$ cat config.mk
export PLATFORM = asap7
export DESIGN_NAME = atm_multi_account_ctrl
export DESIGN_NICKNAME = d
export VERILOG_FILES = /design/src/rtl/atm_pkg.sv /design/src/rtl/atm_acct_bank.sv /design/src/rtl/atm_multi_account_ctrl.sv
export SDC_FILE = /design/constraint.sdc
export NUM_CORES = 1
export LEC_CHECK = 0
export ABC_AREA = 1
export BUFFER_PORTS_ARGS = -buffer_cell BUFx2_ASAP7_75t_R
export CORE_MARGIN = 0.75
export CORE_UTILIZATION = 50
export CORNER = TC
export CTS_CLUSTER_DIAMETER = 10
export CTS_CLUSTER_SIZE = 24
export DETAILED_ROUTE_END_ITERATION = 10
export GPL_TIMING_DRIVEN = 1
export PLACE_DENSITY = 0.69
export SLEW_MARGIN = 20
export SYNTH_ARGS = -nofsm -noshare
export SYNTH_HDL_FRONTEND = slang
export SYNTH_SLANG_ARGS = --single-unit
$ cat constraint.sdc
# times in ps, capacitances in fF
create_clock -name clk -period 790 [get_ports clk]
set_input_delay 39.5 -clock clk [delete_from_list [all_inputs] [get_ports clk]]
set_output_delay 39.5 -clock clk [all_outputs]
set_load 1 [all_outputs]
$ cat src/rtl/atm_pkg.sv
// Shared types for the multi-account ATM controller: FSM states,
// transaction type codes and error codes reported on err_code.
package atm_pkg;

    typedef enum logic [3:0] {
        ST_IDLE      = 4'd0,
        ST_WAIT_PIN  = 4'd1,
        ST_CHECK_PIN = 4'd2,
        ST_MENU      = 4'd3,
        ST_SHOW_BAL  = 4'd4,
        ST_CHECK_WD  = 4'd5,
        ST_DISPENSE  = 4'd6,
        ST_DEPOSIT   = 4'd7,
        ST_EJECT     = 4'd8,
        ST_RETAIN    = 4'd9
    } state_t;

    localparam logic [1:0] TXN_END = 2'b00;
    localparam logic [1:0] TXN_BAL = 2'b01;
    localparam logic [1:0] TXN_WD  = 2'b10;
    localparam logic [1:0] TXN_DEP = 2'b11;

    localparam logic [2:0] ERR_NONE      = 3'd0;
    localparam logic [2:0] ERR_BAD_PIN   = 3'd1;
    localparam logic [2:0] ERR_NO_FUNDS  = 3'd2;
    localparam logic [2:0] ERR_DAILY     = 3'd3;
    localparam logic [2:0] ERR_DENOM     = 3'd4;
    localparam logic [2:0] ERR_TIMEOUT   = 3'd5;
    localparam logic [2:0] ERR_BLOCKED   = 3'd6;
    localparam logic [2:0] ERR_DISPENSER = 3'd7;

endpackage

$ cat src/rtl/atm_acct_bank.sv
// Per-account state: balance, daily-withdrawn total, consecutive PIN
// failures and lockout flag, with one read port on the selected account.
module atm_acct_bank
    import atm_pkg::*;
#(
    parameter int AMT_W        = 16,
    parameter int NUM_ACCTS    = 4,
    parameter int ACCT_W       = 2,
    parameter int FAIL_W       = 2,
    parameter int INIT_BALANCE = 1000
) (
    input  logic                 clk,
    input  logic                 reset,
    input  logic [ACCT_W-1:0]    i_acct,
    input  logic [AMT_W-1:0]     i_amount,
    input  logic                 i_debit,
    input  logic                 i_credit,
    input  logic                 i_fail,
    input  logic                 i_clear_fail,
    input  logic                 i_block,
    input  logic                 i_rollover,
    output logic [AMT_W-1:0]     o_balance,
    output logic [AMT_W-1:0]     o_daily,
    output logic [FAIL_W-1:0]    o_fail_cnt,
    output logic [NUM_ACCTS-1:0] o_blocked
);

    logic [AMT_W-1:0]  w_bal_arr   [NUM_ACCTS];
    logic [AMT_W-1:0]  w_daily_arr [NUM_ACCTS];
    logic [FAIL_W-1:0] w_fail_arr  [NUM_ACCTS];
    logic [AMT_W:0]    w_credit_sum;
    logic [AMT_W-1:0]  w_credit_bal;

    assign o_balance  = w_bal_arr[i_acct];
    assign o_daily    = w_daily_arr[i_acct];
    assign o_fail_cnt = w_fail_arr[i_acct];

    // Deposits only ever land on the selected account, so one saturating adder serves all.
    assign w_credit_sum = {1'b0, o_balance} + {1'b0, i_amount};
    assign w_credit_bal = w_credit_sum[AMT_W] ? '1 : w_credit_sum[AMT_W-1:0];

    genvar gi;
    generate
        for (gi = 0; gi < NUM_ACCTS; gi++) begin : g_acct
            logic              w_sel;
            logic [AMT_W-1:0]  r_balance;
            logic [AMT_W-1:0]  r_daily;
            logic [FAIL_W-1:0] r_fail_cnt;
            logic              r_blocked;

            assign w_sel = (i_acct == ACCT_W'(gi));

            always_ff @(posedge clk or posedge reset) begin
                if (reset) begin
                    r_balance  <= AMT_W'(INIT_BALANCE);
                    r_daily    <= '0;
                    r_fail_cnt <= '0;
                    r_blocked  <= 1'b0;
                end else begin
                    if (w_sel && i_debit)
                        r_balance <= r_balance - i_amount;
                    else if (w_sel && i_credit)
                        r_balance <= w_credit_bal;

                    // A debit coinciding with rollover starts the new day at the debit amount.
                    if (w_sel && i_debit)
                        r_daily <= i_rollover ? i_amount : r_daily + i_amount;
                    else if (i_rollover)
                        r_daily <= '0;

                    if (w_sel && i_block) begin
                        r_blocked  <= 1'b1;
                        r_fail_cnt <= '0;
                    end else if (w_sel && i_fail) begin
                        r_fail_cnt <= r_fail_cnt + 1'b1;
                    end else if (w_sel && i_clear_fail) begin
                        r_fail_cnt <= '0;
                    end
                end
            end

            assign w_bal_arr[gi]   = r_balance;
            assign w_daily_arr[gi] = r_daily;
            assign w_fail_arr[gi]  = r_fail_cnt;
            assign o_blocked[gi]   = r_blocked;
        end
    endgenerate

endmodule

$ cat src/rtl/atm_multi_account_ctrl.sv
// ATM session FSM: card/PIN handling, account menu, withdrawal checks,
// dispenser handshake and inactivity timeout over a bank of accounts.
module atm_multi_account_ctrl
    import atm_pkg::*;
#(
    parameter int AMT_W         = 16,
    parameter int NUM_ACCTS     = 4,
    parameter int ACCT_W        = (NUM_ACCTS > 1) ? $clog2(NUM_ACCTS) : 1,
    parameter int MAX_PIN_TRIES = 3,
    parameter int INIT_BALANCE  = 1000,
    parameter int DAILY_LIMIT   = 500,
    parameter int DENOM         = 20,
    parameter int TIMEOUT_CYC   = 1024
) (
    input  logic              clk,
    input  logic              reset,
    input  logic              card_in,
    input  logic [ACCT_W-1:0] acct_id,
    input  logic              pin_valid,
    input  logic              pin_ok,
    input  logic              txn_valid,
    input  logic [1:0]        txn_type,
    input  logic [AMT_W-1:0]  amount,
    input  logic              day_rollover,
    output logic              dispense_req,
    output logic [AMT_W-1:0]  dispense_amt,
    input  logic              dispense_done,
    output logic [AMT_W-1:0]  balance_out,
    output logic              balance_valid,
    output logic              card_eject,
    output logic              card_retained,
    output logic              err_valid,
    output logic [2:0]        err_code,
    output logic [3:0]        state_out,
    output logic              busy
);

    localparam int FAIL_W = $clog2(MAX_PIN_TRIES + 1);
    localparam int TMR_W  = $clog2(TIMEOUT_CYC + 1);

    state_t             r_state;
    logic [ACCT_W-1:0]  r_acct;
    logic               r_pin_ok;
    logic [AMT_W-1:0]   r_amount;
    logic [TMR_W-1:0]   r_timer;
    logic               r_dispense_req;
    logic [AMT_W-1:0]   r_dispense_amt;
    logic [AMT_W-1:0]   r_balance_out;
    logic               r_balance_valid;
    logic               r_card_eject;
    logic               r_card_retained;
    logic               r_err_valid;
    logic [2:0]         r_err_code;
    logic               r_busy;

    logic [AMT_W-1:0]     w_rd_balance;
    logic [AMT_W-1:0]     w_rd_daily;
    logic [FAIL_W-1:0]    w_rd_fail;
    logic [NUM_ACCTS-1:0] w_blocked_vec;
    logic                 w_debit;
    logic                 w_credit;
    logic                 w_fail;
    logic                 w_clear_fail;
    logic                 w_block;
    logic                 w_last_try;
    logic [AMT_W-1:0]     w_bank_amt;
    logic                 w_timeout;
    logic                 w_bad_denom;
    logic                 w_no_funds;
    logic                 w_over_limit;

    assign w_timeout    = (r_timer == TMR_W'(TIMEOUT_CYC - 1));
    assign w_last_try   = (({1'b0, w_rd_fail} + 1'b1) >= (FAIL_W + 1)'(MAX_PIN_TRIES));
    assign w_debit      = (r_state == ST_DISPENSE) && dispense_done;
    assign w_credit     = (r_state == ST_DEPOSIT);
    assign w_fail       = (r_state == ST_CHECK_PIN) && !r_pin_ok;
    assign w_clear_fail = (r_state == ST_CHECK_PIN) && r_pin_ok;
    assign w_block      = w_fail && w_last_try;
    assign w_bank_amt   = w_debit ? r_dispense_amt : r_amount;

    assign w_bad_denom  = (r_amount == '0) || ((r_amount % AMT_W'(DENOM)) != '0);
    assign w_no_funds   = (r_amount > w_rd_balance);
    assign w_over_limit = (({1'b0, w_rd_daily} + {1'b0, r_amount}) > (AMT_W + 1)'(DAILY_LIMIT));

    atm_acct_bank #(
        .AMT_W        (AMT_W),
        .NUM_ACCTS    (NUM_ACCTS),
        .ACCT_W       (ACCT_W),
        .FAIL_W       (FAIL_W),
        .INIT_BALANCE (INIT_BALANCE)
    ) u_bank (
        .clk          (clk),
        .reset        (reset),
        .i_acct       (r_acct),
        .i_amount     (w_bank_amt),
        .i_debit      (w_debit),
        .i_credit     (w_credit),
        .i_fail       (w_fail),
        .i_clear_fail (w_clear_fail),
        .i_block      (w_block),
        .i_rollover   (day_rollover),
        .o_balance    (w_rd_balance),
        .o_daily      (w_rd_daily),
        .o_fail_cnt   (w_rd_fail),
        .o_blocked    (w_blocked_vec)
    );

    always_ff @(posedge clk or posedge reset) begin
        if (reset) begin
            r_state         <= ST_IDLE;
            r_acct          <= '0;
            r_pin_ok        <= 1'b0;
            r_amount        <= '0;
            r_timer         <= '0;
            r_dispense_req  <= 1'b0;
            r_dispense_amt  <= '0;
            r_balance_out   <= '0;
            r_balance_valid <= 1'b0;
            r_card_eject    <= 1'b0;
            r_card_retained <= 1'b0;
            r_err_valid     <= 1'b0;
            r_err_code      <= ERR_NONE;
            r_busy          <= 1'b0;
        end else begin
            // Pulses last one cycle; the timer only runs while waiting for an event.
            r_balance_valid <= 1'b0;
            r_card_eject    <= 1'b0;
            r_card_retained <= 1'b0;
            r_err_valid     <= 1'b0;
            r_err_code      <= ERR_NONE;
            r_timer         <= '0;

            case (r_state)
                ST_IDLE: begin
                    if (card_in) begin
                        r_acct <= acct_id;
                        r_busy <= 1'b1;
                        if (w_blocked_vec[acct_id]) begin
                            r_state         <= ST_RETAIN;
                            r_card_retained <= 1'b1;
                            r_err_valid     <= 1'b1;
                            r_err_code      <= ERR_BLOCKED;
                        end else begin
                            r_state <= ST_WAIT_PIN;
                        end
                    end
                end
                ST_WAIT_PIN: begin
                    if (pin_valid) begin
                        r_pin_ok <= pin_ok;
                        r_state  <= ST_CHECK_PIN;
                    end else if (w_timeout) begin
                        r_state      <= ST_EJECT;
                        r_card_eject <= 1'b1;
                        r_err_valid  <= 1'b1;
                        r_err_code   <= ERR_TIMEOUT;
                    end else begin
                        r_timer <= r_timer + 1'b1;
                    end
                end
                ST_CHECK_PIN: begin
                    if (r_pin_ok) begin
                        r_state <= ST_MENU;
                    end else begin
                        r_err_valid <= 1'b1;
                        r_err_code  <= ERR_BAD_PIN;
                        if (w_last_try) begin
                            r_state         <= ST_RETAIN;
                            r_card_retained <= 1'b1;
                        end else begin
                            r_state <= ST_WAIT_PIN;
                        end
                    end
                end
                ST_MENU: begin
                    if (txn_valid) begin
                        r_amount <= amount;
                        case (txn_type)
                            TXN_BAL: begin
                                r_state         <= ST_SHOW_BAL;
                                r_balance_valid <= 1'b1;
                                r_balance_out   <= w_rd_balance;
                            end
                            TXN_WD:  r_state <= ST_CHECK_WD;
                            TXN_DEP: r_state <= ST_DEPOSIT;
                            default: begin
                                r_state      <= ST_EJECT;
                                r_card_eject <= 1'b1;
                            end
                        endcase
                    end else if (w_timeout) begin
                        r_state      <= ST_EJECT;
                        r_card_eject <= 1'b1;
                        r_err_valid  <= 1'b1;
                        r_err_code   <= ERR_TIMEOUT;
                    end else begin
                        r_timer <= r_timer + 1'b1;
                    end
                end
                ST_SHOW_BAL: r_state <= ST_MENU;
                ST_CHECK_WD: begin
                    r_state <= ST_MENU;
                    if (w_bad_denom) begin
                        r_err_valid <= 1'b1;
                        r_err_code  <= ERR_DENOM;
                    end else if (w_no_funds) begin
                        r_err_valid <= 1'b1;
                        r_err_code  <= ERR_NO_FUNDS;
                    end else if (w_over_limit) begin
                        r_err_valid <= 1'b1;
                        r_err_code  <= ERR_DAILY;
                    end else begin
                        r_state        <= ST_DISPENSE;
                        r_dispense_req <= 1'b1;
                        r_dispense_amt <= r_amount;
                    end
                end
                ST_DISPENSE: begin
                    if (dispense_done) begin
                        r_dispense_req <= 1'b0;
                        r_state        <= ST_MENU;
                    end else if (w_timeout) begin
                        r_dispense_req <= 1'b0;
                        r_state        <= ST_EJECT;
                        r_card_eject   <= 1'b1;
                        r_err_valid    <= 1'b1;
                        r_err_code     <= ERR_DISPENSER;
                    end else begin
                        r_timer <= r_timer + 1'b1;
                    end
                end
                ST_DEPOSIT: r_state <= ST_MENU;
                ST_EJECT, ST_RETAIN: begin
                    r_state <= ST_IDLE;
                    r_busy  <= 1'b0;
                end
                default: begin
                    r_state <= ST_IDLE;
                    r_busy  <= 1'b0;
                end
            endcase
        end
    end

    assign dispense_req  = r_dispense_req;
    assign dispense_amt  = r_dispense_amt;
    assign balance_out   = r_balance_out;
    assign balance_valid = r_balance_valid;
    assign card_eject    = r_card_eject;
    assign card_retained = r_card_retained;
    assign err_valid     = r_err_valid;
    assign err_code      = r_err_code;
    assign state_out     = r_state;
    assign busy          = r_busy;

endmodule

# After elaboration in Yosys (flattened, before gate mapping)
# Cells that the tools add are included.
# word_totals
ff_bits	215
elab_cells	229
in_bits	28
output_inout_bits	45
# op_classes
n_reduce_logical	53
order_cmp	5
n_eq_ne	19
addsub	16
n_mux	100
div_mod_pow	1
bitwise	5
# op_table
op	n
16-bit 2-to-1 mux	23
16-bit adder	4
16-bit binary-select mux with 2-bit select	2
16-bit subtractor	4
11-bit 2-to-1 mux	4
16-bit by 16-bit adder with 17-bit output	2
3-bit 2-to-1 mux	11
11-bit one-hot mux with 3 select lines	1
2-bit 2-to-1 mux	16
4-bit 2-to-1 mux	8
4-bit one-hot mux with 7 select lines	1
1-bit 2-to-1 mux	25
1-bit logical AND	24
3-bit one-hot mux with 6 select lines	1
2-bit nonzero test	9
17-bit by 9-bit > comparator with 1-bit output, second input constant	1
4-bit by 3-bit equality test with 1-bit output, second input constant	4
16-bit > comparator	1
16-bit zero test	1
16-bit by 5-bit remainder unit with 16-bit output, second input constant	1
16-bit nonzero test	1
4-bit one-hot mux with 3 select lines	1
3-bit nonzero test	4
11-bit by 1-bit adder with 11-bit output, second input constant	1
30 further kinds	49

# Longest topological paths before layout
# Gate-level depths: netlist of run 1.
# logic_depth
word_depth	10
ltp_mapped	39

# Hierarchy
# From an unflattened synthesis of run 1, not the netlist that was laid out.
# hier_totals
cells_unflattened	2935
hier_area_um2	346.712
# by_module_without_submodules
module	seq_area_each_um2	area_per_inst_um2	n_inst	cells_per_inst
atm_acct_bank	53.071	248.837	1	2119
atm_multi_account_ctrl	28.431	97.876	1	816

# Least setup slack after synthesis of run 1
# OpenSTA, ideal clock, no wires.
# synth_timing
path_type	register to register
from	register r_state[0], in the netlist state_out[0]
to	register u_bank.g_acct[3].r_daily[15]
required_time_ps	768.2
setup_slack_ps	-56.5
setup_ps	21.8
stages_incl_launch_ff	30
t_arrival_ps	824.7
period_less_slack_ps	846.5
cell_sequence	DFFASRHQNx1 > INVx1 > NOR2x1 > AND3x1 > BUFx2 > NOR2x1 > AO21x1 > BUFx2 > AND2x2 > FAx1 > INVx1 > FAx1 > FAx1 > FAx1 > FAx1 > NAND3x1 > AO21x1 > INVx1 > NAND3x1 > AND3x1 > NOR2x1 > AND2x2 > OAI22x1 > FAx1 > AND2x2 > OA22x2 > AND2x2 > OR3x1 > NAND2x1 > AO32x1
# synth_via
elab_chain_len	6
elab_cells_between_ends	8
cone_classes	add/sub (1); eq/ne (1); mux (3); reduce/logical (3)
# synth_lines
item	line	source
start, declared	atm_multi_account_ctrl.sv:41	state_t r_state;
start signal, assigned	atm_multi_account_ctrl.sv:110	r_state <= ST_IDLE;
start signal, assigned	atm_multi_account_ctrl.sv:139	r_state <= ST_RETAIN;
start signal, assigned	atm_multi_account_ctrl.sv:144	r_state <= ST_WAIT_PIN;
4-bit by 3-bit equality test with 1-bit output *	atm_multi_account_ctrl.sv:74	assign w_debit = (r_state == ST_DISPENSE) && dispense_done;
1-bit logical AND *	atm_multi_account_ctrl.sv:74	
16-bit 2-to-1 mux	atm_multi_account_ctrl.sv:79	assign w_bank_amt = w_debit ? r_dispense_amt : r_amount;
16-bit adder	atm_acct_bank.sv:67	r_daily <= i_rollover ? i_amount : r_daily + i_amount;
16-bit 2-to-1 mux	atm_acct_bank.sv:67	
16-bit 2-to-1 mux	atm_acct_bank.sv:66	if (w_sel && i_debit)
end signal, assigned	atm_acct_bank.sv:67	
end, declared	atm_acct_bank.sv:47	logic [AMT_W-1:0] r_daily;
# Mark *: on every way between the ends. The rest lies on a longest branch, timed or not.
# A chain may end at the register's enable or synchronous reset.

# Worst setup path after layout of run 1
# layout_timing
from	register r_amount[13]
to	register r_dispense_amt[11], in the netlist dispense_amt[11]
# layout_via
elab_chain_len	5
elab_cells_between_ends	11
cone_classes	add/sub (1); div (1); order compare (2); bitwise (3); reduce/logical (4)
# layout_lines
item	line	source
start, declared	atm_multi_account_ctrl.sv:44	logic [AMT_W-1:0] r_amount;
start signal, assigned	atm_multi_account_ctrl.sv:177	r_amount <= amount;
16-bit by 5-bit remainder unit with 16-bit output	atm_multi_account_ctrl.sv:81	assign w_bad_denom = (r_amount == '0) || ((r_amount % AMT_W'(DENOM)) != '0);
16-bit nonzero test	atm_multi_account_ctrl.sv:81	
1-bit logical OR	atm_multi_account_ctrl.sv:81	
1-bit inverter (no source line)	-	
4-bit AND reduction (no source line) *	-	
end signal, assigned	atm_multi_account_ctrl.sv:215	r_dispense_amt <= r_amount;
end, declared	atm_multi_account_ctrl.sv:47	logic [AMT_W-1:0] r_dispense_amt;
# Marked as above.

==> results of run 1 <==
-- path summary, 6_finish.rpt --
check,end,slack (ps),startpoint
max,dispense_amt[11],-49,r_amount[13]
min,r_amount[11],5,amount[11]
max reg2reg,dispense_amt[11],-49,r_amount[13]
min reg2reg,u_bank.g_acct[3].r_blocked,53,u_bank.g_acct[3].r_blocked
max in group asynchronous,u_bank.g_acct[1].r_balance[9],591,reset
min in group asynchronous,u_bank.g_acct[0].r_daily[7],7,reset
-- state kept, by name, indices dropped and copies added (netlist names), 2 cells and up --
register and flops:
u_bank.g_acct.r_balance 64, u_bank.g_acct.r_daily 64, balance_out 16, dispense_amt 16, r_amount 16, r_timer 11, u_bank.g_acct.r_fail_cnt 8, state_out 4
u_bank.g_acct.r_blocked 4, err_code 3, r_acct 2
-- worst reg2reg max path, delay by kind of cell (launching register included) --
family          cells  stage delay, ps
simple gates       17             354
buf+inv             5              75
xor+xnor            3             108
compound gates     10             224
flops               1              59
-- cells in the final DEF, fill, tap and decap left out, types with 5 or more instances in the layout --
cell type	count
AND2x4	14
NOR2x2	19
BUFx6f	19
AO32x1	60
MAJx2	12
OR4x1	9
AO21x1	268
NOR2x1	249
FAx1	47
OA21x2	77
BUFx3	129
BUFx16f	16
NAND2x1	128
INVx2	29
OAI22x1	14
NAND2x2	16
AOI211x1	9
OA22x2	7
NAND3x1	21
AND3x1	77
AO22x1	64
OA211x2	8
OR3x1	30
TIEHIx1	215
NOR3x1	10
AO221x1	23
INVx1	336
BUFx2	106
OR2x2	32
AND2x2	126
XNOR2x2	25
AOI21x1	64
AND5x1	5
XOR2x2	88
OAI21x1	93
DFFASRHQNx1	215
-- stage by stage --
| step | instances | setup slack [ps] | cell area [µm²] | utilization |
|---|---|---|---|---|
| after detailed placement | 2773 | -51.2 | 305 | 0.546 |
| after floorplan | 2530 | -18.2 | 294 | - |
| after global routing | 2883 | -77.6 | 323 | 0.578 |
| after CTS | 2853 | -42.1 | 318 | 0.569 |
| final | 2883 | -49.0 | 323 | 0.578 |
| after global placement | 2773 | -31.2 | 305 | 0.546 |
-- what timing repair did --
action	CTS	global route
setup buffers	14	24
endpoints found under the hold margin	57	20
setup endpoints to repair	27	37
hold buffers	33	1
pin swaps	30	60
gates cloned	2	0
resized for setup	12	17
-- kinds of logic after synthesis --
kind of cell	Yosys count	share of synthesized area
AOI/OAI and AO/OA	693	0.263
buffers and inverters	484	0.0926
adders and majority gates	59	0.0394
DFF	215	0.287
other	1	0.000154
and+or+nand+nor	747	0.251
xor gates and xnor gates	117	0.0664
-- final cells by class --
| cell class | count | share of cell area |
|---|---|---|
| repair buffers | 262 | 0.0751 |
| multi-input cells | 1617 | 0.549 |
| clock buffers | 20 | 0.0181 |
| inverters | 369 | 0.0523 |
| clock inverters | 11 | 0.00804 |
| flip-flops and latches | 215 | 0.253 |
| well taps | 174 | 0.0157 |
| tie cells | 215 | 0.0291 |
-- layer usage --
layer | vias up | track usage | routed length [µm]
M1 | 8078 | - | -
M2 | 12481 | 0.303 | 2440
M3 | 1594 | 0.287 | 3670
M4 | 115 | 0.0310 | 852
M5 | 0 | 0.0189 | 151
M6 | 0 | 0 | 0
M7 | - | 0 | 0
==> key figures, run 1 <==
Outcome
  • Outcome: finished with violations
  • Failing checks: negative setup slack

Layout
  • Multi-input gate area: 177 µm²
  • Area Growth Syn to Fin: 13.8%
  • Final #Nets: 2,773
  • N_diodes: 0
  • Share of layout cells above drive strength 1: 0.282
  • Number of fill cells in the layout: 2,874
  • Register area: 81.5 µm²

STA
  • Fin crit share: 1.06
  • Setup Skew: 10.9 ps
  • Fin. Hold Viols: 0
  • Finish-stage setup viols: 23
  • Max_slew headroom: 0.212
  • Tightest Pin Transition: 252 ps
  • RSZ-0062 raised after global routing: true
  • Max Clock Freq: 1190 MHz
  • Final worst-path setup slack: -49.0 ps
  • Setup TNS: -1004 ps
  • Min Hold Slack: 4.63 ps
  • Slew Viols, Final: 0
  • Fin crit period: 839 ps

Setup path
  • Critical path's slowest cell: DFFASRHQNx1
  • WP buf/inv: 5
  • Reg2reg path depth: 35
  • Worst setup EP type: flop
  • Largest fanout on the critical path: 6
  • Slowest Stage Delay on Critical Path: 59 ps
  • Family with the most delay on the worst path: simple AND/OR/NAND/NOR gates
  • WP data required: 860 ps
  • Kind of critical path: flop to flop
  • Top cell by count, worst path: NAND2x2
  • Critical path depth: 35
  • Data arrival, critical path: 909 ps
  • Crit path launch type: flop

Floorplanning
  • # IOs: 73
  • Total Die Area: 641 µm²
  • Std-Cell Rows: 87
  • DIE WIDTH: 25.3 µm
  • Die Y: 25.3 µm
  • Area of the core: 558 µm²
  • Starting Density: 0.508

Synthesis
  • Most frequent cell after synthesis: INVx1
  • Post-synth top area cell: DFFASRHQNx1
  • Post-synth top flop: DFFASRHQNx1
  • List of most frequent post-synthesis cells: INVx1, AO21x1, NOR2x1, DFFASRHQNx1, AND2x2
  • Seq cells post-synth: 215
  • Yosys top cell area share: 0.287
  • Netlist Area Pre-Place: 284 µm²
  • Ys async rst share: 1.00
  • Sequential-to-total area share from yosys stat: 0.287
  • Synth warn: 1
  • Yosys cell types: 46
  • Mapped Cells: 2,316
  • Syn avg cell area: 0.122 µm²
  • Synth area leaders: DFFASRHQNx1, AO21x1, NOR2x1

Global route
  • Overall Global Routing Usage: 0.132
  • First-pass GRT wire length: 10.9 mm
  • Vias in the first global route: 20,146
  • GRT overflow: 0
  • Largest net degree at the start of global routing: 114

Hold path
  • Hold Crit Class: input pin to flop
  • WHS Path Cells: 4

Routing
  • Drt pass-1 iters: 4
  • Vias/cell: 7.72
  • Vias post-DR: 22,268
  • WL final: 7.12 mm
  • Residual DRC: 0
  • Routed length per instance: 2.47 µm
  • Final ANT Viol Nets: 0
  • Initial DRC Count: 437

Place
  • Number of port buffers: 72
  • Detailed placement HPWL: 5.19 mm
  • Gpl congestion: 0.593

Flow run
  • Maximum capacitance violations: 0

Clock network
  • H-tree Lvls: 1
  • Clk sinks: 215
  • Clock Tree Root: BUFx8
  • Worst-skew pair later-pin latency: 91 ps
  • CTS tree: done
  • Clock Pin Slew Worst Setup and Hold Paths: 17 ps
  • TritonCTS Buffers: 18
  • Clock buffer depth: 3
Power of run 1 is left out: the tool's default activity adds up to more than one toggle a clock period on the data nets, which glitch-free logic cannot reach.
==> run 2: changes to the inputs <==
- CORE_MARGIN: 0.75 -> unset
==> run 2 against run 1 <==
  * The run still ends with negative setup slack unresolved
  * Utilization is 0.20 points lower
  * Final cell count barely moved
  * Hold slack got worse by 1.6 ps
  * Critical endpoint is now dispense_amt[13]
==> key figures, run 2 (synthesis results as in run 1) <==
Outcome
  • Outcome: finished with violations (unchanged)
  • Failing checks: negative setup slack (unchanged)

Clock network
  • H-tree Lvls: 1 (unchanged)
  • Clock Tree Root: BUFx8 (unchanged)
  • TritonCTS Buffers: 17 (was 18)
  • Clock buffer depth: 3 (unchanged)
  • CTS tree: done (unchanged)
  • Clk sinks: 215 (unchanged)
  • Worst-skew pair later-pin latency: 88 ps (was 91 ps)
  • Clock Pin Slew Worst Setup and Hold Paths: 17 ps (about the same)

Routing
  • WL final: 7.09 mm (was 7.12 mm)
  • Initial DRC Count: 532 (was 437)
  • Routed length per instance: 2.46 µm (was 2.47 µm)
  • Residual DRC: 0 (unchanged)
  • Vias/cell: 7.73 (was 7.72)
  • Final ANT Viol Nets: 0 (unchanged)
  • Vias post-DR: 22,297 (was 22,268)
  • Drt pass-1 iters: 5 (was 4)

Place
  • Detailed placement HPWL: 5.14 mm (was 5.19 mm)
  • Placed instance count: 2,770 (was 2,773)
  • Number of port buffers: 72 (unchanged)
  • Dpl ws: -52.4 ps (was -51.2 ps)
  • Gpl congestion: 0.596 (was 0.593)

Global route
  • Overall Global Routing Usage: 0.125 (was 0.132)
  • First-pass GRT wire length: 10.8 mm (was 10.9 mm)
  • Largest net degree at the start of global routing: 120 (was 114)
  • Vias in the first global route: 20,058 (was 20,146)
  • GRT overflow: 0 (unchanged)

Floorplanning
  • Area of the core: 558 µm² (unchanged)
  • Total Die Area: 666 µm² (was 641 µm²)
  • Std-Cell Rows: 87 (unchanged)
  • Starting Density: 0.508 (unchanged)
  • # IOs: 73 (unchanged)
  • Die Y: 25.8 µm (was 25.3 µm)
  • DIE WIDTH: 25.8 µm (was 25.3 µm)

Layout
  • Most common cell after layout, fill and taps aside: INVx1 (unchanged)
  • Most frequent cells in the layout: INVx1, AO21x1, NOR2x1 (unchanged)
  • Top flop regs: u_bank.g_acct.r_balance (64), u_bank.g_acct.r_daily (64) (unchanged)
  • Multi-input gate area: 177 µm² (about the same)
  • Final #Nets: 2,776 (was 2,773)
  • Finished Layout Cells: 2,885 (was 2,883)
  • Share of layout cells above drive strength 1: 0.283 (was 0.282)
  • Number of fill cells in the layout: 2,887 (was 2,874)
  • Register area: 81.5 µm² (unchanged)
  • N_diodes: 0 (unchanged)
  • Area Growth Syn to Fin: 13.4% (was 13.8%)
  • Util after Layout: 0.576 (was 0.578)

Setup path
  • Data arrival, critical path: 911 ps (was 909 ps)
  • WP data required: 855 ps (was 860 ps)
  • WP buf/inv: 6 (was 5)
  • R2R Setup Slk: -56 ps (was -49 ps)
  • Crit path launch type: flop (unchanged)
  • Top cell by count, worst path: NAND2x2 (unchanged)
  • CP Capture Point: dispense_amt[13] (was dispense_amt[11])
  • Critical path's slowest cell: DFFASRHQNx1 (unchanged)
  • Crit path from: r_amount[13] (unchanged)
  • Slowest Stage Delay on Critical Path: 61 ps (was 59 ps)
  • Family with the most delay on the worst path: simple AND/OR/NAND/NOR gates (unchanged)
  • FF-to-FF Start: r_amount[13] (unchanged)
  • Reg2reg path depth: 36 (was 35)
  • Reg-to-reg critical path endpoint: dispense_amt[13] (was dispense_amt[11])
  • Worst setup EP type: flop (unchanged)
  • Kind of critical path: flop to flop (unchanged)
  • Critical path depth: 36 (was 35)
  • Largest fanout on the critical path: 5 (was 6)

Flow run
  • Maximum capacitance violations: 0 (unchanged)

Hold path
  • Hold Crit Class: input pin to flop (unchanged)

STA
  • Setup Skew: 8.76 ps (was 10.9 ps)
  • Fin crit share: 1.07 (was 1.06)
  • Fin. Hold Viols: 0 (unchanged)
  • Finish-stage setup viols: 23 (unchanged)
  • Max Clock Freq: 1180 MHz (was 1190 MHz)
  • Final worst-path setup slack: -56.0 ps (was -49.0 ps)
  • Fin crit period: 846 ps (was 839 ps)
  • RSZ-0062 raised after global routing: true (unchanged)
  • Tightest Pin Transition: 273 ps (was 252 ps)
  • Slew Viols, Final: 0 (unchanged)
  • Max_slew headroom: 0.147 (was 0.212)
run 2: cell types whose count changed in the layout (fill, tap and decap cells not counted), moves of 3 or more:
cell and delta:
AND2x4 +3, INVx5 +3, AND2x2 -3, BUFx3 +4
run 2: worst min path at each step:
stage                                     from                    endpoint  slack (ps)  cells past startpoint
floorplan                           acct_id[0]                   r_acct[0]          47                      1
global placement    u_bank.g_acct[3].r_blocked  u_bank.g_acct[3].r_blocked          54                      1
detailed placement  u_bank.g_acct[3].r_blocked  u_bank.g_acct[3].r_blocked          55                      1
CTS                                txn_type[0]                  card_eject         0.9                      4
global route                       txn_type[0]                  card_eject           1                      4
finish                             txn_type[1]                  card_eject           3                      4
run 2: timing repair:
item / in CTS / in global routing
hold buffers: 31 / 1
gates cloned: 2 / 1
resized for setup: 7 / 24
pin swaps: 21 / 91
setup buffers: 7 / 41
endpoints found under the setup margin: 30 / 89
endpoints found under the hold margin: 67 / 11
run 2: layout make-up:
cell class,instances,area share
Clock buffer,19,0.0165
Clock inverter,10,0.00571
Inverter,369,0.0525
Multi-Input combinational cell,1617,0.551
Sequential cell,215,0.254
Tap cell,174,0.0158
Tie cell,215,0.0293
Timing Repair Buffer,266,0.0761
run 2: worst register-to-register path, delay by kind of cell (launching register included):
family / cells / stage delay (ps)
flops: 1 / 61
simple gates: 17 / 331
buf+inv: 6 / 87
xor+xnor: 3 / 111
compound gates: 10 / 235
run 2: stage by stage:
stage          cell area (µm²)  setup TNS [ps]  hold WS, ps
6_report                   322           -1169         3.07
5_1_grt                    322           -1955         1.14
4_1_cts                    315           -1033        0.863
3_5_place_dp               305           -1081         55.0
3_3_place_gp               305            -630         54.4
2_1_floorplan              294            -355         47.4
run 2: per-layer routing:
| metal | wire [µm] | GRT usage | part of all wire |
|---|---|---|---|
| M2 | 2410 | 0.286 | 0.34 |
| M3 | 3690 | 0.274 | 0.52 |
| M4 | 874 | 0.0296 | 0.12 |
| M5 | 102 | 0.0154 | 0.014 |
| M6 | 0 | 0 | 0 |
| M7 | 4 | 0.000251 | 0.00056 |
Power of run 2 is left out for the same reason.
